Note: the PDK is modified. The flow below ran on IHP SG13G2 with a modified .lib file, in which the cells' delays, pin capacitances and power were randomly rescaled. The results are therefore not those of the original IHP SG13G2. The other PDK files (.lef, .gds, wire RC) are unchanged.

==> config.mk <==
export PLATFORM = ihp-sg13g2
export DESIGN_NAME = nes_poller_flat
export DESIGN_NICKNAME = d
export VERILOG_FILES = /design/src/rtl/nes_poller_if.sv /design/src/rtl/nes_poller.sv /design/src/flat_wrapper.sv
export SDC_FILE = /design/constraint.sdc
export NUM_CORES = 1
export LEC_CHECK = 0
export ABC_AREA = 0
export BUFFER_PORTS_ARGS = -buffer_cell sg13g2_buf_2
export CAP_MARGIN = 20
export CORE_UTILIZATION = 58
export CTS_BUF_LIST = sg13g2_buf_4 sg13g2_buf_8
export DETAILED_ROUTE_END_ITERATION = 12
export LIB_FILES = /design/modified/sg13g2_stdcell_typ_1p20V_25C.lib
export PLACE_DENSITY = 0.91
export SYNTH_ARGS = -nofsm -noshare
export SYNTH_HDL_FRONTEND = slang
export SYNTH_SLANG_ARGS = --single-unit
==> constraint.sdc <==
create_clock -name clk -period 0.89 [get_ports clk]
set_input_delay 0.1335 -clock clk [delete_from_list [all_inputs] [get_ports clk]]
set_output_delay 0.1335 -clock clk [all_outputs]
set_load 0.05 [all_outputs]
==> src/rtl/nes_poller_if.sv <==
// nes_poller_if -- signal bundle between the NES poller and the controller
// side (shift register, request source, button consumer).
//
// Signals:
//   start    poll request into the poller
//   q        serial data from the shift register
//   srlatch  shift register parallel-load strobe
//   sr_en    shift register shift enable
//   busy     poller is not idle
//   buttons  last completed poll (N_BITS wide)
//   valid    one-cycle pulse when buttons updates
//   pressed  rising edges since the previous poll (only with NES_POLLER_EDGE_EN)
//
// Modports: master = poller side, slave = controller/consumer side.
// Optional macro: NES_POLLER_EDGE_EN adds the pressed bundle member.
interface nes_poller_if #(
   parameter int N_BITS = 8
);
   logic              start;
   logic              q;
   logic              srlatch;
   logic              sr_en;
   logic              busy;
   logic [N_BITS-1:0] buttons;
   logic              valid;
`ifdef NES_POLLER_EDGE_EN
   logic [N_BITS-1:0] pressed;

   modport master (
      input  start, q,
      output srlatch, sr_en, busy, buttons, valid, pressed
   );
   modport slave (
      output start, q,
      input  srlatch, sr_en, busy, buttons, valid, pressed
   );
`else
   modport master (
      input  start, q,
      output srlatch, sr_en, busy, buttons, valid
   );
   modport slave (
      output start, q,
      input  srlatch, sr_en, busy, buttons, valid
   );
`endif
endinterface

==> src/rtl/nes_poller.sv <==
// nes_poller -- console-side sequencer for the NES controller shift register.
// On a start request it holds srlatch for LATCH_CYCLES clocks, then walks
// N_BITS bit slots of BIT_CYCLES clocks each, sampling q at the end of every
// slot (LSB = A first) and pulsing sr_en on that same edge except after the
// last bit. The assembled byte is registered into buttons with a one-cycle
// valid pulse. Single clock domain shared with the shift register.
//
// Ports:
//   clk    system clock, rising edge
//   reset  asynchronous active-low reset
//   bus    nes_poller_if.master: start, q in; srlatch, sr_en, busy,
//          buttons, valid (and pressed) out
//
// Parameters: N_BITS (>= 2), LATCH_CYCLES (>= 1), BIT_CYCLES (>= 1).
// Optional macro: NES_POLLER_EDGE_EN adds the registered pressed output
// (new_buttons & ~old_buttons), updated together with buttons.
module nes_poller #(
   parameter int N_BITS       = 8,
   parameter int LATCH_CYCLES = 2,
   parameter int BIT_CYCLES   = 4
) (
   input  logic         clk,
   input  logic         reset,
   nes_poller_if.master bus
);

   localparam int CNT_MAX = (LATCH_CYCLES > BIT_CYCLES) ? LATCH_CYCLES : BIT_CYCLES;
   localparam int CW      = $clog2(CNT_MAX + 1);
   localparam int IW      = (N_BITS > 1) ? $clog2(N_BITS) : 1;

   localparam logic [CW-1:0] LATCH_LAST = CW'(LATCH_CYCLES - 1);
   localparam logic [CW-1:0] BIT_LAST   = CW'(BIT_CYCLES - 1);
   localparam logic [IW-1:0] IDX_LAST   = IW'(N_BITS - 1);

   typedef enum logic [1:0] {
      IDLE   = 2'd0,
      LATCH  = 2'd1,
      SAMPLE = 2'd2
   } state_t;

   state_t            state, state_nxt;
   logic [CW-1:0]     cnt, cnt_nxt;
   logic [IW-1:0]     idx, idx_nxt;
   logic [N_BITS-1:0] shadow, shadow_nxt;
   logic [N_BITS-1:0] buttons;
   logic              valid;
   logic              slot_end;
   logic              done;

   // Last cycle of a bit slot: q is captured on the closing edge.
   assign slot_end = (state == SAMPLE) && (cnt == BIT_LAST);

   // Control registers
   always_ff @(posedge clk or negedge reset) begin
      if (!reset) begin
         state <= IDLE;
         cnt   <= '0;
         idx   <= '0;
      end else begin
         state <= state_nxt;
         cnt   <= cnt_nxt;
         idx   <= idx_nxt;
      end
   end

   always_comb begin
      state_nxt = state;
      cnt_nxt   = cnt;
      idx_nxt   = idx;
      done      = 1'b0;
      unique case (state)
         IDLE: begin
            if (bus.start) begin
               state_nxt = LATCH;
               cnt_nxt   = '0;
            end
         end
         LATCH: begin
            if (cnt == LATCH_LAST) begin
               state_nxt = SAMPLE;
               cnt_nxt   = '0;
               idx_nxt   = '0;
            end else begin
               cnt_nxt = cnt + 1'b1;
            end
         end
         SAMPLE: begin
            if (cnt == BIT_LAST) begin
               cnt_nxt = '0;
               if (idx == IDX_LAST) begin
                  done      = 1'b1;
                  state_nxt = IDLE;
               end else begin
                  idx_nxt = idx + 1'b1;
               end
            end else begin
               cnt_nxt = cnt + 1'b1;
            end
         end
         default: begin
            state_nxt = IDLE;
         end
      endcase
   end

   // Shadow assembly: the final bit is merged combinationally so buttons
   // can load the complete byte on the same edge that samples it.
   always_comb begin
      shadow_nxt = shadow;
      if (slot_end) begin
         shadow_nxt[idx] = bus.q;
      end
   end

   // Shadow is pure data; an aborted poll never reaches buttons, so it
   // needs no reset.
   always_ff @(posedge clk) begin
      shadow <= shadow_nxt;
   end

   // Result registers
   always_ff @(posedge clk or negedge reset) begin
      if (!reset) begin
         buttons <= '0;
         valid   <= 1'b0;
      end else begin
         valid <= done;
         if (done) begin
            buttons <= shadow_nxt;
         end
      end
   end

`ifdef NES_POLLER_EDGE_EN
   logic [N_BITS-1:0] pressed;

   always_ff @(posedge clk or negedge reset) begin
      if (!reset) begin
         pressed <= '0;
      end else if (done) begin
         pressed <= shadow_nxt & ~buttons;
      end
   end

   assign bus.pressed = pressed;
`endif

   // Outputs decoded from registered state only.
   assign bus.srlatch = (state == LATCH);
   assign bus.sr_en   = slot_end && (idx != IDX_LAST);
   assign bus.busy    = (state != IDLE);
   assign bus.buttons = buttons;
   assign bus.valid   = valid;

endmodule

==> src/flat_wrapper.sv <==
// flat-port wrapper written by rule: the top's interface ports become plain ports
module nes_poller_flat 
#(
   parameter int N_BITS       = 8,
   parameter int LATCH_CYCLES = 2,
   parameter int BIT_CYCLES   = 4
)
  (clk, reset, bus_start, bus_q, bus_srlatch, bus_sr_en, bus_busy, bus_buttons, bus_valid);
  nes_poller_if #(.N_BITS(N_BITS)) bus_i ();
  input  logic clk;
  input  logic reset;
  input wire logic [$bits(bus_i.start)-1:0] bus_start;
  input wire logic [$bits(bus_i.q)-1:0] bus_q;
  output wire logic [$bits(bus_i.srlatch)-1:0] bus_srlatch;
  output wire logic [$bits(bus_i.sr_en)-1:0] bus_sr_en;
  output wire logic [$bits(bus_i.busy)-1:0] bus_busy;
  output wire logic [$bits(bus_i.buttons)-1:0] bus_buttons;
  output wire logic [$bits(bus_i.valid)-1:0] bus_valid;
  assign bus_i.start = bus_start;
  assign bus_i.q = bus_q;
  assign bus_srlatch = bus_i.srlatch;
  assign bus_sr_en = bus_i.sr_en;
  assign bus_busy = bus_i.busy;
  assign bus_buttons = bus_i.buttons;
  assign bus_valid = bus_i.valid;
  nes_poller #(.N_BITS(N_BITS), .LATCH_CYCLES(LATCH_CYCLES), .BIT_CYCLES(BIT_CYCLES)) u_core (.clk(clk), .reset(reset), .bus(bus_i));
endmodule
==> ihp-sg13g2_excerpts/config.mk <==
# Excerpt of ihp-sg13g2/config.mk
# A value set with ?= is a default, which the design's own settings replace.
export DONT_USE_CELLS += \
sg13g2_lgcp_1 \
sg13g2_sighold \
sg13g2_slgcp_1 \
sg13g2_dfrbp_2
export CORE_MARGIN ?= 17.5
export PLACE_DENSITY ?= 0.65
export MIN_ROUTING_LAYER    ?= Metal2
export MAX_ROUTING_LAYER    ?= Metal5
==> ihp-sg13g2_excerpts/tech.lef <==
# Excerpt of ihp-sg13g2/lef/sg13g2_tech.lef
LAYER Metal2
  TYPE ROUTING ;
  DIRECTION VERTICAL ;
  PITCH 0.48 ;
  WIDTH 0.20 ;
END Metal2
LAYER Metal3
  TYPE ROUTING ;
  DIRECTION HORIZONTAL ;
  PITCH 0.42 ;
  WIDTH 0.20 ;
END Metal3
LAYER Metal4
  TYPE ROUTING ;
  DIRECTION VERTICAL ;
  PITCH 0.48 ;
  WIDTH 0.20 ;
END Metal4
LAYER Metal5
  TYPE ROUTING ;
  DIRECTION HORIZONTAL ;
  PITCH 0.42 ;
  WIDTH 0.20 ;
END Metal5
# Excerpt of ihp-sg13g2/lef/sg13g2_stdcell.lef
SITE CoreSite
  CLASS CORE ;
  SIZE 0.48 BY 3.78 ;
END CoreSite
==> ihp-sg13g2_excerpts/setRC.tcl <==
# Excerpt of ihp-sg13g2/setRC.tcl
# kohm/um and pF/um, for estimates until the routed wires are extracted.
set_layer_rc -layer Metal2 -resistance 2.53519E-03 -capacitance 1.69121E-04
set_layer_rc -layer Metal3 -resistance 1.54329E-03 -capacitance 1.82832E-04
set_layer_rc -layer Metal4 -resistance 6.31424E-04 -capacitance 1.66454E-04
set_layer_rc -layer Metal5 -resistance 6.84051E-04 -capacitance 8.57431E-05
set_wire_rc -signal -resistance 2.07259E-03 -capacitance 1.73072E-04
set_wire_rc -clock -resistance 2.48603E-03 -capacitance 1.44812E-04
==> ihp-sg13g2_excerpts/modified/cells.lib <==
/* modified .lib (not the original values) */
/* An excerpt, not the whole library; the values are the modified ones that the flow read. Cells:
   for some kinds of gate, the type with the most total area after synthesis of the first run. It
   also covers part of the worst setup path after layout of the first run. Some of that path's arcs
   have their delay table, with only the index points near the path's slews and loads. The other
   tables are samples, cut to their first index points. Other cells, attributes and tables are
   omitted. */
/* /design/modified/sg13g2_stdcell_typ_1p20V_25C.lib (modified) */
library (sg13g2_stdcell_typ_1p20V_25C) {
  delay_model : table_lookup;
  capacitive_load_unit (1,pf);
  leakage_power_unit : "1pW";
  time_unit : "1ns";
  voltage_unit : "1V";
  nom_voltage : 1.2;
  power_lut_template (POWER_7x7ds1) {
    variable_1 : input_transition_time;
    variable_2 : total_output_net_capacitance;
  }
  lu_table_template (TIMING_DELAY_7x7ds1) {
    variable_1 : input_net_transition;
    variable_2 : total_output_net_capacitance;
  }
  power_lut_template (passive_POWER_7x1ds1) {
    variable_1 : input_transition_time;
  }
  cell (sg13g2_a21oi_1) {
    area : 9.072;
    cell_leakage_power : 207.203;
    pin (Y) {
      direction : "output";
      function : "!((A1*A2)+B1)";
      max_capacitance : 0.3;
      timing () {
        related_pin : "A1";
        timing_sense : negative_unate;
        timing_type : combinational;
        cell_rise (TIMING_DELAY_7x7ds1) {
          index_1 ("0.0186, 0.0966, 0.174");
          index_2 ("0.001, 0.0234");
          values ( \
            "0.0501939, 0.191212", \
            "0.0777331, 0.225943", \
            "0.0928082, 0.255144" \
          );
        }
      }
    }
    pin (A1) {
      direction : "input";
      capacitance : 0.00244128;
      rise_capacitance : 0.0024186;
      fall_capacitance : 0.00246396;
    }
    pin (A2) {
      direction : "input";
      capacitance : 0.00247009;
      rise_capacitance : 0.00250761;
      fall_capacitance : 0.00243256;
    }
    pin (B1) {
      direction : "input";
      capacitance : 0.00233141;
      rise_capacitance : 0.00238853;
      fall_capacitance : 0.00227431;
    }
  }
  cell (sg13g2_and2_1) {
    area : 9.072;
    cell_leakage_power : 148.619;
    pin (X) {
      direction : "output";
      function : "(A*B)";
      max_capacitance : 0.3;
      timing () {
        related_pin : "A";
        timing_sense : positive_unate;
        timing_type : combinational;
        cell_rise (TIMING_DELAY_7x7ds1) {
          index_1 ("0.0186, 0.0966");
          index_2 ("0.001, 0.0234, 0.039");
          values ( \
            "0.0735902, 0.149941, 0.198451", \
            "0.109321, 0.186752, 0.235178" \
          );
        }
      }
    }
    pin (A) {
      direction : "input";
      capacitance : 0.00266969;
      rise_capacitance : 0.00267159;
      fall_capacitance : 0.00266778;
    }
    pin (B) {
      direction : "input";
      capacitance : 0.00266293;
      rise_capacitance : 0.00271897;
      fall_capacitance : 0.00260688;
    }
  }
  cell (sg13g2_buf_4) {
    area : 14.5152;
    pin (X) {
      direction : "output";
      function : "A";
      max_capacitance : 1.2;
      timing () {
        related_pin : "A";
        timing_sense : positive_unate;
        timing_type : combinational;
        cell_rise (TIMING_DELAY_7x7ds1) {
          index_1 ("0.0186, 0.0966");
          index_2 ("0.001, 0.0936, 0.156");
          values ( \
            "0.0644851, 0.13329, 0.17335", \
            "0.102431, 0.172312, 0.212164" \
          );
        }
      }
    }
    pin (A) {
      direction : "input";
      capacitance : 0.00310981;
      rise_capacitance : 0.00324173;
      fall_capacitance : 0.00297789;
    }
  }
  cell (sg13g2_buf_8) {
    area : 23.5872;
    cell_leakage_power : 824.301;
    pin (X) {
      direction : "output";
      function : "A";
      max_capacitance : 2.4;
    }
    pin (A) {
      direction : "input";
      capacitance : 0.00719526;
      rise_capacitance : 0.00731543;
      fall_capacitance : 0.00707508;
    }
  }
  cell (sg13g2_dfrbpq_1) {
    area : 48.9888;
    cell_leakage_power : 510.516;
    pin (Q) {
      direction : "output";
      function : "IQ";
      max_capacitance : 0.3;
    }
    pin (CLK) {
      direction : "input";
      capacitance : 0.00252041;
      rise_capacitance : 0.00270211;
      fall_capacitance : 0.00230842;
      internal_power () {
        rise_power (passive_POWER_7x1ds1) {
          index_1 ("0.0186, 0.0966, 0.174");
          values ( \
            "0.0100526, 0.00970106, 0.00972508" \
          );
        }
      }
    }
    pin (D) {
      direction : "input";
      capacitance : 0.00129185;
      rise_capacitance : 0.00128267;
      fall_capacitance : 0.00130105;
    }
    pin (RESET_B) {
      direction : "input";
      capacitance : 0.00462886;
      rise_capacitance : 0.0046379;
      fall_capacitance : 0.00462133;
    }
    ff (IQ,IQN) {
      clear : "RESET_B'";
      clocked_on : "CLK";
      next_state : "D";
    }
  }
  cell (sg13g2_dfrbpq_2) {
    area : 50.8032;
    pin (Q) {
      direction : "output";
      function : "IQ";
      max_capacitance : 0.6;
      timing () {
        related_pin : "CLK";
        timing_sense : non_unate;
        timing_type : rising_edge;
        cell_rise (TIMING_DELAY_7x7ds1) {
          index_1 ("0.0186, 0.0966");
          index_2 ("0.001, 0.0468");
          values ( \
            "0.139008, 0.198573", \
            "0.170173, 0.229732" \
          );
        }
      }
    }
    pin (CLK) {
      direction : "input";
      capacitance : 0.00252894;
      rise_capacitance : 0.00271095;
      fall_capacitance : 0.0023166;
    }
    pin (D) {
      direction : "input";
      capacitance : 0.00129518;
      rise_capacitance : 0.00128613;
      fall_capacitance : 0.00130425;
    }
    pin (RESET_B) {
      direction : "input";
      capacitance : 0.00466896;
      rise_capacitance : 0.00467838;
      fall_capacitance : 0.0046611;
    }
    ff (IQ,IQN) {
      clear : "RESET_B'";
      clocked_on : "CLK";
      next_state : "D";
    }
  }
  cell (sg13g2_inv_1) {
    area : 5.4432;
    cell_leakage_power : 108.366;
    pin (Y) {
      direction : "output";
      function : "!(A)";
      max_capacitance : 0.3;
      timing () {
        related_pin : "A";
        timing_sense : negative_unate;
        timing_type : combinational;
        cell_rise (TIMING_DELAY_7x7ds1) {
          index_1 ("0.0186, 0.0966");
          index_2 ("0.001, 0.0234, 0.039");
          values ( \
            "0.0166574, 0.0687665, 0.103791", \
            "0.0322651, 0.103177, 0.139597" \
          );
        }
      }
    }
    pin (A) {
      direction : "input";
      capacitance : 0.00215059;
      rise_capacitance : 0.0021894;
      fall_capacitance : 0.00211178;
    }
  }
  cell (sg13g2_mux2_1) {
    area : 18.144;
    cell_leakage_power : 448.337;
    pin (X) {
      direction : "output";
      function : "(!S*A0)+(S*A1)";
      max_capacitance : 0.3;
      timing () {
        related_pin : "A0";
        timing_sense : positive_unate;
        timing_type : combinational;
        cell_rise (TIMING_DELAY_7x7ds1) {
          index_1 ("0.0186, 0.0966");
          index_2 ("0.001, 0.0234, 0.039");
          values ( \
            "0.0614324, 0.116346, 0.150862", \
            "0.0890472, 0.144219, 0.178811" \
          );
        }
      }
      internal_power () {
        related_pin : "S";
        rise_power (POWER_7x7ds1) {
          index_1 ("0.0186, 0.0966, 0.174");
          index_2 ("0.001, 0.0234");
          values ( \
            "0.00580913, 0.00605272", \
            "0.00575068, 0.00598191", \
            "0.00573071, 0.00591663" \
          );
        }
      }
    }
    pin (A0) {
      direction : "input";
      capacitance : 0.00197419;
      rise_capacitance : 0.00200434;
      fall_capacitance : 0.00194404;
    }
    pin (A1) {
      direction : "input";
      capacitance : 0.00204807;
      rise_capacitance : 0.0020781;
      fall_capacitance : 0.00201805;
    }
    pin (S) {
      direction : "input";
      capacitance : 0.00358572;
      rise_capacitance : 0.00361858;
      fall_capacitance : 0.00355286;
    }
  }
  cell (sg13g2_nand2b_1) {
    area : 9.072;
    cell_leakage_power : 127.332;
    pin (Y) {
      direction : "output";
      function : "!(!A_N*B)";
      max_capacitance : 0.3;
    }
    pin (A_N) {
      direction : "input";
      capacitance : 0.00239913;
      rise_capacitance : 0.00243115;
      fall_capacitance : 0.00236712;
    }
    pin (B) {
      direction : "input";
      capacitance : 0.00323715;
      rise_capacitance : 0.00336377;
      fall_capacitance : 0.00311053;
    }
  }
  cell (sg13g2_nand2b_2) {
    area : 14.5152;
    pin (Y) {
      direction : "output";
      function : "!(!A_N*B)";
      max_capacitance : 0.6;
      timing () {
        related_pin : "A_N";
        timing_sense : positive_unate;
        timing_type : combinational;
        cell_fall (TIMING_DELAY_7x7ds1) {
          index_1 ("0.0186, 0.0966");
          index_2 ("0.001, 0.0468, 0.078");
          values ( \
            "0.0656866, 0.146822, 0.19888", \
            "0.0954619, 0.176772, 0.228897" \
          );
        }
      }
    }
    pin (A_N) {
      direction : "input";
      capacitance : 0.00235366;
      rise_capacitance : 0.00238834;
      fall_capacitance : 0.00231899;
    }
    pin (B) {
      direction : "input";
      capacitance : 0.00600876;
      rise_capacitance : 0.00610797;
      fall_capacitance : 0.00590955;
    }
  }
  cell (sg13g2_nand3b_1) {
    area : 12.7008;
    pin (Y) {
      direction : "output";
      function : "!(!A_N*B*C)";
      max_capacitance : 0.3;
      timing () {
        related_pin : "B";
        timing_sense : negative_unate;
        timing_type : combinational;
        cell_fall (TIMING_DELAY_7x7ds1) {
          index_1 ("0.0186, 0.0966");
          index_2 ("0.001, 0.0234");
          values ( \
            "0.0438606, 0.150088", \
            "0.0632018, 0.176232" \
          );
        }
      }
    }
    pin (A_N) {
      direction : "input";
      capacitance : 0.00237814;
      rise_capacitance : 0.0024102;
      fall_capacitance : 0.00234607;
    }
    pin (B) {
      direction : "input";
      capacitance : 0.00318121;
      rise_capacitance : 0.00329431;
      fall_capacitance : 0.0030681;
    }
    pin (C) {
      direction : "input";
      capacitance : 0.00319913;
      rise_capacitance : 0.00332893;
      fall_capacitance : 0.00306933;
    }
  }
  cell (sg13g2_nor2b_1) {
    area : 9.072;
    cell_leakage_power : 138.073;
    pin (Y) {
      direction : "output";
      function : "!(A+!B_N)";
      max_capacitance : 0.3;
      timing () {
        related_pin : "A";
        timing_sense : negative_unate;
        timing_type : combinational;
        cell_rise (TIMING_DELAY_7x7ds1) {
          index_1 ("0.0186, 0.0966");
          index_2 ("0.001, 0.0234, 0.039");
          values ( \
            "0.0250786, 0.119342, 0.183362", \
            "0.0413604, 0.144386, 0.208487" \
          );
        }
      }
    }
    pin (A) {
      direction : "input";
      capacitance : 0.00254343;
      rise_capacitance : 0.00260772;
      fall_capacitance : 0.00247913;
    }
    pin (B_N) {
      direction : "input";
      capacitance : 0.00197136;
      rise_capacitance : 0.00199763;
      fall_capacitance : 0.00194509;
    }
  }
  cell (sg13g2_o21ai_1) {
    area : 9.072;
    cell_leakage_power : 192.493;
    pin (Y) {
      direction : "output";
      function : "!((A1+A2)*B1)";
      max_capacitance : 0.3;
      timing () {
        related_pin : "A1";
        timing_sense : negative_unate;
        timing_type : combinational;
        cell_rise (TIMING_DELAY_7x7ds1) {
          index_1 ("0.0186, 0.0966, 0.174");
          index_2 ("0.001, 0.0234, 0.039");
          values ( \
            "0.046789, 0.156539, 0.231689", \
            "0.0667438, 0.179222, 0.25457", \
            "0.0797188, 0.198635, 0.274259" \
          );
        }
      }
      internal_power () {
        related_pin : "B1";
        rise_power (POWER_7x7ds1) {
          index_1 ("0.0186, 0.0966, 0.174");
          index_2 ("0.001, 0.0234");
          values ( \
            "0.00165709, 0.00215961", \
            "0.00150703, 0.00192866", \
            "0.00165211, 0.00178712" \
          );
        }
      }
    }
    pin (A1) {
      direction : "input";
      capacitance : 0.00246123;
      rise_capacitance : 0.00252885;
      fall_capacitance : 0.00239361;
    }
    pin (A2) {
      direction : "input";
      capacitance : 0.00243864;
      rise_capacitance : 0.0025751;
      fall_capacitance : 0.00230217;
    }
    pin (B1) {
      direction : "input";
      capacitance : 0.00234303;
      rise_capacitance : 0.00240872;
      fall_capacitance : 0.00227734;
    }
  }
  cell (sg13g2_or2_1) {
    area : 9.072;
    cell_leakage_power : 127.533;
    pin (X) {
      direction : "output";
      function : "(A+B)";
      max_capacitance : 0.3;
      timing () {
        related_pin : "A";
        timing_sense : positive_unate;
        timing_type : combinational;
        cell_rise (TIMING_DELAY_7x7ds1) {
          index_1 ("0.0186, 0.0966");
          index_2 ("0.001, 0.0234, 0.039");
          values ( \
            "0.038893, 0.0844153, 0.114384", \
            "0.064536, 0.110419, 0.140425" \
          );
        }
      }
    }
    pin (A) {
      direction : "input";
      capacitance : 0.00227125;
      rise_capacitance : 0.00226256;
      fall_capacitance : 0.00227993;
    }
    pin (B) {
      direction : "input";
      capacitance : 0.00211335;
      rise_capacitance : 0.00216104;
      fall_capacitance : 0.00206565;
    }
  }
  cell (sg13g2_tiehi) {
    area : 7.2576;
    cell_leakage_power : 102.777;
    pin (L_HI) {
      direction : "output";
      function : "1";
    }
  }
}
Results with the modified .lib:
The excerpt's cells in the synthesized netlist of the first run
Cells by type
  dfrbpq_1: count 24, total area 1175.7 µm²
  mux2_1: count 9, total area 163.3 µm²
  o21ai_1: count 16, total area 145.2 µm²
  a21oi_1: count 9, total area 81.6 µm²
  nand2b_1: count 8, total area 72.6 µm²
  buf_8: count 3, total area 70.8 µm²
  inv_1: count 13, total area 70.8 µm²
  nor2b_1: count 7, total area 63.5 µm²
  nand3b_1: count 1, total area 12.7 µm²
  and2_1: count 1, total area 9.1 µm²
  or2_1: count 1, total area 9.1 µm²
  tiehi: count 1, total area 7.3 µm²
  other types (12): count 39, total area 355.5 µm²
  total: count 132, total area 2237.0 µm²

Worst setup path after layout of the first run, arc by arc
Loads are pin plus wire capacitance. Wire resistance can move a delay away from a plain table lookup.
Launch
  kind: reg-to-output
  launch clock arrival: 0.1650 ns
Arc by arc
  dfrbpq_2: arc CLK to Q, transitions rise to rise, input wire delay 0.0000 ns, input slew 0.0384 ns, output load 0.0266 pF, cell delay 0.1799 ns
  nand3b_1: arc B to Y, transitions rise to fall, input wire delay 0.0006 ns, input slew 0.0543 ns, output load 0.0098 pF, cell delay 0.0953 ns
  nand2b_2: arc A_N to Y, transitions fall to fall, input wire delay 0.0001 ns, input slew 0.0821 ns, output load 0.0118 pF, cell delay 0.1089 ns
  nor2b_1: arc A to Y, transitions fall to rise, input wire delay 0.0001 ns, input slew 0.0429 ns, output load 0.0062 pF, cell delay 0.0527 ns
  buf_4: arc A to X, transitions rise to rise, input wire delay 0.0001 ns, input slew 0.0504 ns, output load 0.0521 pF, cell delay 0.1177 ns
At the end point
  arrival time: 0.7212 ns
  data required time: 0.7565 ns
  path slack: 0.0354 ns

Results with the modified .lib:
==> impl_metrics.py, run 1 <==
metrics = {
    "routing": {
        "postRouteAntennaNets": 0,
        "wl_metal2_um": 2100,
        "drt_iter0_markers": 124,
        "drc": 0,
        "vias": 1094,
        "drt_first_pass_iters": 4,
        "wl_per_cell_um": 24.4,
        "drt-total-wl_um": 4030,
        "metal4_length_um": 322,
        "dr_wl_metal3_um": 1590,
        "vias_per_cell": 6.63,
    },
    "layout": {
        "layout_common_cells": "dfrbpq_1 (22), o21ai_1 (16), buf_2 (14)",
        "mostFrequentLayoutCell": "dfrbpq_1",
        "drive_gt1_share_pct": 17.0,
        "ff_latch_area_um2": 1180,
        "post-route-cell-area_um2": 2520,
        "antenna_cells": 0,
        "fillers": 166,
        "fin_nets": 171,
        "multi_input_area_um2": 914,
        "syn_to_final_growth_pct": 12.5,
    },
    "logic_synthesis": {
        "synth_top_area_share_pct": 52.6,
        "synthFlopType": "dfrbpq_1",
        "synthCells": 132,
        "synth_comb_area_leader": "simple AND/OR/NAND/NOR gates",
        "synth_compound_area_share_pct": 13.9,
        "ys_warn_count": 1,
        "synth.area.mux_share_pct": 7.30,
        "synth_area_leaders": "dfrbpq_1 (53%), mux2_1 (7.3%), o21ai_1 (6.5%)",
        "synthesis.area_um2": 2240,
        "synth_xor_area_share_pct": 0,
        "yosys_register_bits": 24,
        "synth_top_cell_by_area": "dfrbpq_1",
        "ys_seq_area_share_pct": 52.6,
        "synthSimpleGateAreaFrac_pct": 19.2,
        "ys_types": 24,
        "avgSynthCellArea_um2": 16.9,
    },
    "placed_design": {
        "port_buffers": 15,
        "place.gp.congestion": 0.436,
        "dp_hpwl_um": 3130,
        "placed_area_um2": 2420,
        "place_ws_ns": 0.0690,
    },
    "critical_path": {
        "crit_required_ns": 0.76,
        "crit_fanout": 6,
        "crit_arrival_ns": 0.72,
        "worstSetupPathType": "reg2out",
        "crit_path_end_kind": "output pin",
        "cp-start-kind": "flop",
    },
    "floorplanning": {
        "pin_count": 16,
        "row_count": 16,
        "tap_cells": 0,
        "die-area_um2": 9430,
        "die_w_um": 97.1,
        "core-area_um2": 3720,
        "die_h_um": 97.1,
        "start_util_pct": 60.2,
    },
    "clock_network": {
        "clk_transition_reported_paths_ns": 0.04,
        "cts_tree": "done",
        "htree_num_levels": 2,
        "cts-buffers-inserted": 5,
        "clkSinkCount": 24,
        "cts_hold_buf": 0,
        "clk_latency_ns": 0.16,
        "root_buffer": "buf_4",
        "clockBufferDepth": 2,
    },
    "sta": {
        "period_needed_ns": 0.855,
        "setup_violations": 0,
        "slew_headroom_pct": 92.2,
        "setup_ws_ns": 0.0354,
        "tightest_slew_ns": 0.195,
        "fin_crit_sh_pct": 96.0,
        "max_freq_mhz": 1170,
        "rsz0062_at_grt": "yes",
        "final_hold_viol_count": 0,
        "slew_viol_final": 0,
        "drv_fanout": 0,
        "skew_ns": 0.00283,
    },
    "power_and_ir_drop": {
        "seqPwrFrac_pct": 55.3,
        "p_sw_share_pct": 33.0,
        "p_leak_nw": 145,
        "power_frac_comb_pct": 32.7,
        "p_switching_mw": 1.05,
        "clkPwrFrac_pct": 12.0,
        "powerDensity_nw_per_um2": 1270,
        "report.power.total_mw": 3.19,
        "internal-power_mw": 2.14,
        "peakVddDrop_mv": 7.42,
    },
    "global_routing": {
        "grt_use_total_pct": 6.33,
        "grt_pass1_vias": 1013,
        "grt_max_degree": 9,
        "antenna_found_initial": 0,
        "grt_pass1_wl_um": 6360,
        "grt_overflow": 0,
    },
    "worst_hold_path": {
        "worstHoldPathType": "in2reg",
    },
    "status": {
        "status": "finished clean",
    },
    "job": {
        "drv_cap": 0,
    },
}
-- cell usage after synthesis (2+ instances only) --
library cell / n
dfrbpq_1: 24
o21ai_1: 16
inv_1: 13
a21oi_1: 9
mux2_1: 9
nand2b_1: 8
nand3_1: 8
nor2_1: 8
nor2b_1: 7
nand2_1: 6
nor3_1: 5
a22oi_1: 4
buf_8: 3
nor2_2: 2
-- routing by layer --
metal   track usage (%)  vias up  part of all wire (%)
Metal5                0        -                  0.50
Metal4            0.159        3                   8.0
Metal3             8.16       53                    39
Metal2             18.4      507                    52
Metal1                -      531                     -
-- logic make-up (layout without fill, tap and decap cells) --
family / count (synthesis) / count (layout)
AO/OA/AOI/OAI: 32 / 32
buffers and inverters: 17 / 44
flip-flops: 24 / 24
multiplexers: 9 / 9
other: 1 / 7
AND/OR/NAND/NOR: 49 / 49
-- sequential cells by signal, summed over array words and instances (netlist names) --
name	flops
u_core.bus.buttons	8
u_core.bus.valid	1
u_core.cnt	3
u_core.idx	3
u_core.shadow	7
u_core.state	2
-- repair_timing --
action                                  4_1_cts  5_1_grt
resized for setup                             3        3
endpoints found under the setup margin        2        2
setup buffers                                 0        0
hold endpoints to repair                      0        0
-- critical path: stages, from the launching register on --
cell	delay (ns)
dfrbpq_2	0.18
nand3b_1	0.10
nand2b_2	0.11
nor2b_1	0.05
buf_4	0.12
-- stage by stage --
stage                     hold slack [ns]  setup TNS [ns]  std cells  utilization [%]
after floorplan                     0.202               0        138                -
after global placement              0.215               0        160             65.1
after detailed placement            0.220               0        160             65.1
after CTS                           0.137               0        165             67.4
after global routing                0.133         -0.0179        165             67.7
final                               0.141               0        165             67.7
-- final cells by class --
| class | instances | share of cell area [%] |
|---|---|---|
| Sequential cell | 24 | 46.9 |
| Clock buffer | 5 | 2.88 |
| Timing Repair Buffer | 26 | 9.08 |
| Inverter | 13 | 2.81 |
| Multi-Input combinational cell | 90 | 36.3 |
| Tie cell | 7 | 2.02 |
-- power by group through the flow --
stage	Clock [mW]	Combinational (mW)	Sequential (mW)
after CTS	0.397	1.01	1.76
after detailed placement	0	0.982	1.77
after global placement	0	0.923	1.75
final	0.385	1.04	1.77
after floorplan	0	0.708	1.77
after global routing	0.434	1.15	1.79
-- path summary, 6_finish.rpt --
kind                                         endpoint  slack [ns]              from  depth (start not counted)
worst max-delay path                        bus_sr_en        0.04   u_core.state[1]                          4
worst min-delay path                 u_core.shadow[0]        0.14             bus_q                          3
worst max register to register       u_core.shadow[6]        0.05   u_core.state[1]                          5
worst min register to register       u_core.shadow[2]        0.23  u_core.shadow[2]                          2
max in group asynchronous       u_core.bus.buttons[0]        0.54             reset                          2
min in group asynchronous               u_core.cnt[0]        0.16             reset                          1
No activity file was read; power rests on OpenSTA's default activity.
==> run 2, diff against run 1 <==
--- a/config.mk
+++ b/config.mk
@@ -8,11 +8,12 @@
 export ABC_AREA = 0
 export BUFFER_PORTS_ARGS = -buffer_cell sg13g2_buf_2
 export CAP_MARGIN = 20
-export CORE_UTILIZATION = 58
+export CORE_ASPECT_RATIO = 1.4
+export CORE_UTILIZATION = 40
 export CTS_BUF_LIST = sg13g2_buf_4 sg13g2_buf_8
 export DETAILED_ROUTE_END_ITERATION = 12
 export LIB_FILES = /design/modified/sg13g2_stdcell_typ_1p20V_25C.lib
-export PLACE_DENSITY = 0.91
+export PLACE_DENSITY = 0.69
 export SYNTH_ARGS = -nofsm -noshare
 export SYNTH_HDL_FRONTEND = slang
 export SYNTH_SLANG_ARGS = --single-unit
==> constraint.sdc (replaced) <==
create_clock -name clk -period 0.8 [get_ports clk]
set_input_delay 0.12 -clock clk [delete_from_list [all_inputs] [get_ports clk]]
set_output_delay 0.12 -clock clk [all_outputs]
set_load 0.05 [all_outputs]
Results with the modified .lib:
==> run 2 against run 1 <==
Compared with the run above:
- sequential power is 6% higher
- worst hold slack worse by 0.0089 ns
- flip-flop and latch count unchanged
- critical path depth increased by 2
- clock-buffer cell count unchanged
- routed wire length down 8.6%
- clock power grew 11%
- die area increased by 29%
- first-iteration DRC count down 53%
- combinational power up 30%
==> impl_metrics.py, run 2 (synthesis results as in run 1) <==
metrics = {
    "layout": {
        "largest_register": "u_core.bus.buttons",
        "post-route-cell-area_um2": 2690,
        "multi_input_area_um2": 925,
        "fin_nets": 186,
        "ff_latch_area_um2": 1180,
        "fillers": 326,
        "antenna_cells": 0,
        "drive_gt1_share_pct": 21.1,
        "layout_common_cells": "dfrbpq_1 (21), buf_1 (19), buf_2 (18)",
        "reg.largest.list": "u_core.bus.buttons x8, u_core.shadow x7",
        "fin_cells": 180,
        "syn_to_final_growth_pct": 20.1,
        "post-route-util_pct": 49.2,
        "largest_reg_flops": 8,
        "mostFrequentLayoutCell": "dfrbpq_1",
    },
    "placed_design": {
        "place.gp.congestion": 0.463,
        "place_ws_ns": 0.0519,
        "placed_area_um2": 2450,
        "dp_hpwl_um": 2770,
        "place_inst": 164,
        "port_buffers": 15,
    },
    "global_routing": {
        "grt_max_degree": 9,
        "grt_use_metal2_pct": 12.4,
        "grt_use_total_pct": 4.36,
        "grt_overflow": 0,
        "grt_pass1_wl_um": 5730,
        "grt_use_metal3_pct": 5.72,
        "grt-busiest-layer": "Metal2",
        "grt_pass1_vias": 970,
        "antenna_found_initial": 0,
        "grtUsagemetal4_pct": 0,
    },
    "sta": {
        "setup_ws_ns": 0.0110,
        "period_needed_ns": 0.789,
        "slew_headroom_pct": 92.9,
        "max_freq_mhz": 1270,
        "skew_ns": 0.00395,
        "setup_violations": 0,
        "drv_fanout": 0,
        "slew_viol_final": 0,
        "fin_crit_sh_pct": 98.6,
        "final_hold_viol_count": 0,
        "tightest_slew_ns": 0.179,
    },
    "routing": {
        "drt-total-wl_um": 3680,
        "vias_per_cell": 5.59,
        "postRouteAntennaNets": 0,
        "wl_per_cell_um": 20.4,
        "drc": 0,
        "drt_first_pass_iters": 4,
        "drt_iter0_markers": 58,
        "vias": 1007,
    },
    "critical_path": {
        "worstSetupPathType": "reg2reg",
        "cp-start-kind": "flop",
        "cp_slowest_stage_delay_ns": 0.16,
        "crit_fanout": 6,
        "crit_chain": "nand3b_1, nand2b_2, buf_1, nor2_2, buf_8, mux2_1",
        "slowest_stage": "dfrbpq_1",
        "crit_path_end_kind": "flop",
        "crit_required_ns": 0.87,
        "crit_arrival_ns": 0.86,
    },
    "clock_network": {
        "cts-buffers-inserted": 5,
        "cts_hold_buf": 0,
        "clk_latency_ns": 0.17,
        "clkSinkCount": 24,
        "clk_transition_reported_paths_ns": 0.04,
        "htree_num_levels": 2,
        "cts_tree": "done",
        "root_buffer": "buf_4",
        "clockBufferDepth": 2,
    },
    "power_and_ir_drop": {
        "powerDensity_nw_per_um2": 1360,
        "p_leak_nw": 312,
        "peakVddDrop_mv": 6.59,
    },
    "job": {
        "drv_cap": 0,
    },
    "floorplanning": {
        "tap_cells": 0,
        "core-area_um2": 5470,
        "start_util_pct": 40.9,
        "die_h_um": 123,
        "die_w_um": 98.2,
        "pin_count": 16,
        "die-area_um2": 12100,
        "row_count": 23,
    },
    "status": {
        "status": "finished clean",
    },
    "worst_hold_path": {
        "worstHoldPathType": "in2reg",
    },
}
## run 2: cell types whose count changed in the layout (fill, tap and decap cells not counted), sizes merged
cell	previous run	this run
buf	31	46
## run 2: path summary, 6_finish.rpt
kind | from | endpoint | slack (ns) | cells after the start
max in group asynchronous | reset | u_core.bus.buttons[1] | 0.47 | 2
worst max register to register | u_core.cnt[1] | u_core.bus.buttons[0] | 0.01 | 6
worst max-delay path | u_core.cnt[1] | u_core.bus.buttons[0] | 0.01 | 6
worst min register to register | u_core.shadow[4] | u_core.shadow[4] | 0.22 | 2
min in group asynchronous | reset | u_core.state[0] | 0.16 | 1
worst min-delay path | bus_q | u_core.shadow[1] | 0.13 | 3
## run 2: metal layers
layer	part of all wire [%]	wire length (µm)
Metal2	57	2090
Metal3	39	1420
Metal4	4.5	166
Metal5	0	0
## run 2: worst max-delay path: cells and delay by family, from the launching register on
| kind | cells | cell delay, ns |
|---|---|---|
| AND/OR/NAND/NOR | 3 | 0.26 |
| buffers and inverters | 2 | 0.15 |
| multiplexers | 1 | 0.12 |
| flip-flops | 1 | 0.16 |
## run 2: cell type report
cell class / count / share of cell area, %
Clock buffer: 5 / 2.70
Inverter: 13 / 2.63
Multi-Input combinational cell: 90 / 34.4
Sequential cell: 24 / 44.0
Tie cell: 7 / 1.89
Timing Repair Buffer: 41 / 14.4
## run 2: power breakdown
part           internal, mW  switching [mW]  total, mW
clock                 0.209           0.220      0.429
sequential             1.80          0.0807       1.88
combinational         0.500           0.853       1.35
## run 2: timing repair
item / in CTS / in global routing
gates resized for setup: 9 / 10
setup endpoints to repair: 2 / 13
pin swaps: 0 / 2
setup buffers: 5 / 6
## run 2: metrics by stage
step | total power [mW] | TNS (ns) | hold slack (ns)
after floorplan | 2.77 | 0 | 0.201
after global placement | 3.03 | 0 | 0.217
after detailed placement | 3.06 | 0 | 0.219
after CTS | 3.57 | 0 | 0.131
after global routing | 3.89 | -0.222 | 0.127
final | 3.67 | 0 | 0.132
==> run 3, diff against run 2 <==
--- a/config.mk
+++ b/config.mk
@@ -12,6 +12,7 @@
 export CORE_UTILIZATION = 40
 export CTS_BUF_LIST = sg13g2_buf_4 sg13g2_buf_8
 export DETAILED_ROUTE_END_ITERATION = 12
+export GPL_TIMING_DRIVEN = 0
 export LIB_FILES = /design/modified/sg13g2_stdcell_typ_1p20V_25C.lib
 export PLACE_DENSITY = 0.69
 export SYNTH_ARGS = -nofsm -noshare
Results with the modified .lib:
==> run 3 against run 2 <==
Compared with the run above:
- the flow now finishes with violations (setup timing)
- final cell count fell by 3.9%
- die area did not move
- non-clock buffer count fell by 7
- power rose by 1.1%
- critical path type is now reg2out
- critical endpoint is now bus_sr_en
- largest cell class unchanged
- highest routed layer unchanged
==> impl_metrics.py, run 3 (synthesis results as in run 1) <==
metrics = {
    "status": {
        "status": "finished with violations",
        "violations": "setup timing",
    },
    "layout": {
        "fillers": 317,
        "ff_latch_area_um2": 1180,
        "post-route-cell-area_um2": 2670,
        "layout_common_cells": "dfrbpq_1 (20), buf_2 (17), o21ai_1 (16)",
        "largest_register": "u_core.bus.buttons",
        "multi_input_area_um2": 945,
        "reg.largest.list": "u_core.bus.buttons x8, u_core.shadow x7",
        "fin_nets": 179,
        "antenna_cells": 0,
        "largest_reg_flops": 8,
        "fin_cells": 173,
        "post-route-util_pct": 48.9,
        "mostFrequentLayoutCell": "dfrbpq_1",
        "drive_gt1_share_pct": 24.9,
        "syn_to_final_growth_pct": 19.5,
    },
    "global_routing": {
        "grt_overflow": 0,
        "grt_max_degree": 9,
        "grt_pass1_wl_um": 6370,
        "antenna_found_initial": 0,
        "grt_pass1_vias": 1035,
        "grt_use_total_pct": 4.76,
    },
    "routing": {
        "vias": 1032,
        "wl_per_cell_um": 22.0,
        "drc": 0,
        "vias_per_cell": 5.97,
        "wl_metal2_um": 2060,
        "dr_wl_metal3_um": 1590,
        "drt-total-wl_um": 3800,
        "drt_iter0_markers": 68,
        "highest_layer": "Metal4",
        "postRouteAntennaNets": 0,
        "metal4_length_um": 154,
        "drt_first_pass_iters": 4,
    },
    "placed_design": {
        "place_inst": 159,
        "placed_area_um2": 2460,
        "dp_hpwl_um": 2810,
        "place_ws_ns": -0.328,
        "place.gp.congestion": 0.465,
        "port_buffers": 15,
    },
    "critical_path": {
        "critPathTopFamily": "simple AND/OR/NAND/NOR gates",
        "reg2reg_to": "u_core.bus.buttons[7]",
        "slowest_stage": "dfrbpq_2",
        "cp-start-kind": "flop",
        "worstSetupPathType": "reg2out",
        "crit_path_end_kind": "output pin",
        "r2r_slack_ns": 0,
        "crit_top_cell": "buf_8",
        "crit_arrival_ns": 0.69,
        "endpoint": "bus_sr_en",
        "cp_num_cells": 5,
        "crit_required_ns": 0.68,
        "critPathLaunch": "u_core.cnt[1]",
        "reg2reg_depth": 7,
        "r2r_start": "u_core.cnt[1]",
        "crit_fanout": 3,
        "crit_chain": "buf_8, nand3b_1, nand2b_2, nor2b_2, buf_8",
        "worst-path-buf-inv": 2,
        "cp_slowest_stage_delay_ns": 0.16,
    },
    "clock_network": {
        "clkSinkCount": 24,
        "cts-buffers-inserted": 5,
        "clk_transition_reported_paths_ns": 0.04,
        "cts_tree": "done",
        "clockBufferDepth": 2,
        "htree_num_levels": 2,
        "root_buffer": "buf_4",
        "clk_latency_ns": 0.17,
    },
    "sta": {
        "setup_violations": 3,
        "final_hold_viol_count": 0,
        "max_freq_mhz": 1240,
        "period_needed_ns": 0.807,
        "rsz0062_at_grt": "yes",
        "setup_ws_ns": -0.00723,
        "slew_headroom_pct": 92.2,
        "fin_crit_sh_pct": 101,
        "drv_fanout": 0,
        "slew_viol_final": 0,
        "final.setup.tns_ns": -0.0129,
        "skew_ns": 0.00405,
        "tightest_slew_ns": 0.196,
    },
    "floorplanning": {
        "row_count": 23,
        "tap_cells": 0,
        "core-area_um2": 5470,
        "die_w_um": 98.2,
        "start_util_pct": 40.9,
        "pin_count": 16,
        "die-area_um2": 12100,
        "die_h_um": 123,
    },
    "power_and_ir_drop": {
        "power_frac_comb_pct": 34.8,
        "clkPwrFrac_pct": 11.6,
        "p_switching_mw": 1.18,
        "p_leak_nw": 316,
        "p_sw_share_pct": 31.8,
        "seqPwrFrac_pct": 53.6,
        "internal-power_mw": 2.53,
        "powerDensity_nw_per_um2": 1390,
        "peakVddDrop_mv": 9.50,
    },
    "job": {
        "drv_cap": 0,
    },
    "worst_hold_path": {
        "worstHoldPathType": "in2async",
    },
}
[run 3: cell types whose count changed in the layout (fill, tap and decap cells not counted), sizes merged]
| cell | delta |
|---|---|
| buf | -7 |
[run 3: layout make-up]
type,count,share of cell area (%)
Buffer,1,0.272
Clock buffer,5,2.72
Inverter,13,2.65
Multi-Input combinational cell,90,35.4
Sequential cell,24,44.3
Tie cell,7,1.90
Timing Repair Buffer,33,12.8
[run 3: metal layers]
metal,GRT usage (%),vias up
Metal1,-,546
Metal2,12.7,460
Metal3,6.95,26
Metal4,0,0
Metal5,0,-
[run 3: worst min path at each step]
stage                                       end  slack [ns]
after CTS                         u_core.idx[1]        0.11
after detailed placement       u_core.shadow[3]        0.22
after floorplan           u_core.bus.buttons[0]        0.20
after global placement         u_core.shadow[5]        0.21
final                             u_core.idx[1]        0.11
after global routing              u_core.idx[1]        0.10
[run 3: worst reg2reg max path, stage delays in order (launching register included)]
cell and delay, ns:
dfrbpq_2 0.16, buf_8 0.06, nand3b_1 0.07, nand2b_2 0.10, buf_2 0.07, nor2_2 0.05, buf_8 0.08, mux2_1 0.12
[run 3: what timing repair did]
item	in CTS	in global routing
setup endpoints to repair	22	23
setup buffers	9	4
hold buffers	0	0
gates resized for setup	20	10
pin swaps	2	4
[run 3: power groups by stage]
| stage | sequential [mW] | combinational (mW) | clock (mW) |
|---|---|---|---|
| CTS | 1.98 | 1.27 | 0.450 |
| global placement | 1.96 | 1.08 | 0 |
| floorplan | 1.97 | 0.793 | 0 |
| detailed placement | 1.97 | 1.13 | 0 |
| finish | 1.99 | 1.29 | 0.431 |
| global route | 2.02 | 1.43 | 0.502 |
[run 3: stage by stage]
stage / power [mW] / hold slack (ns)
floorplan: 2.77 / 0.201
finish: 3.71 / 0.113
global placement: 3.03 / 0.214
CTS: 3.70 / 0.107
detailed placement: 3.09 / 0.217
global route: 3.96 / 0.102
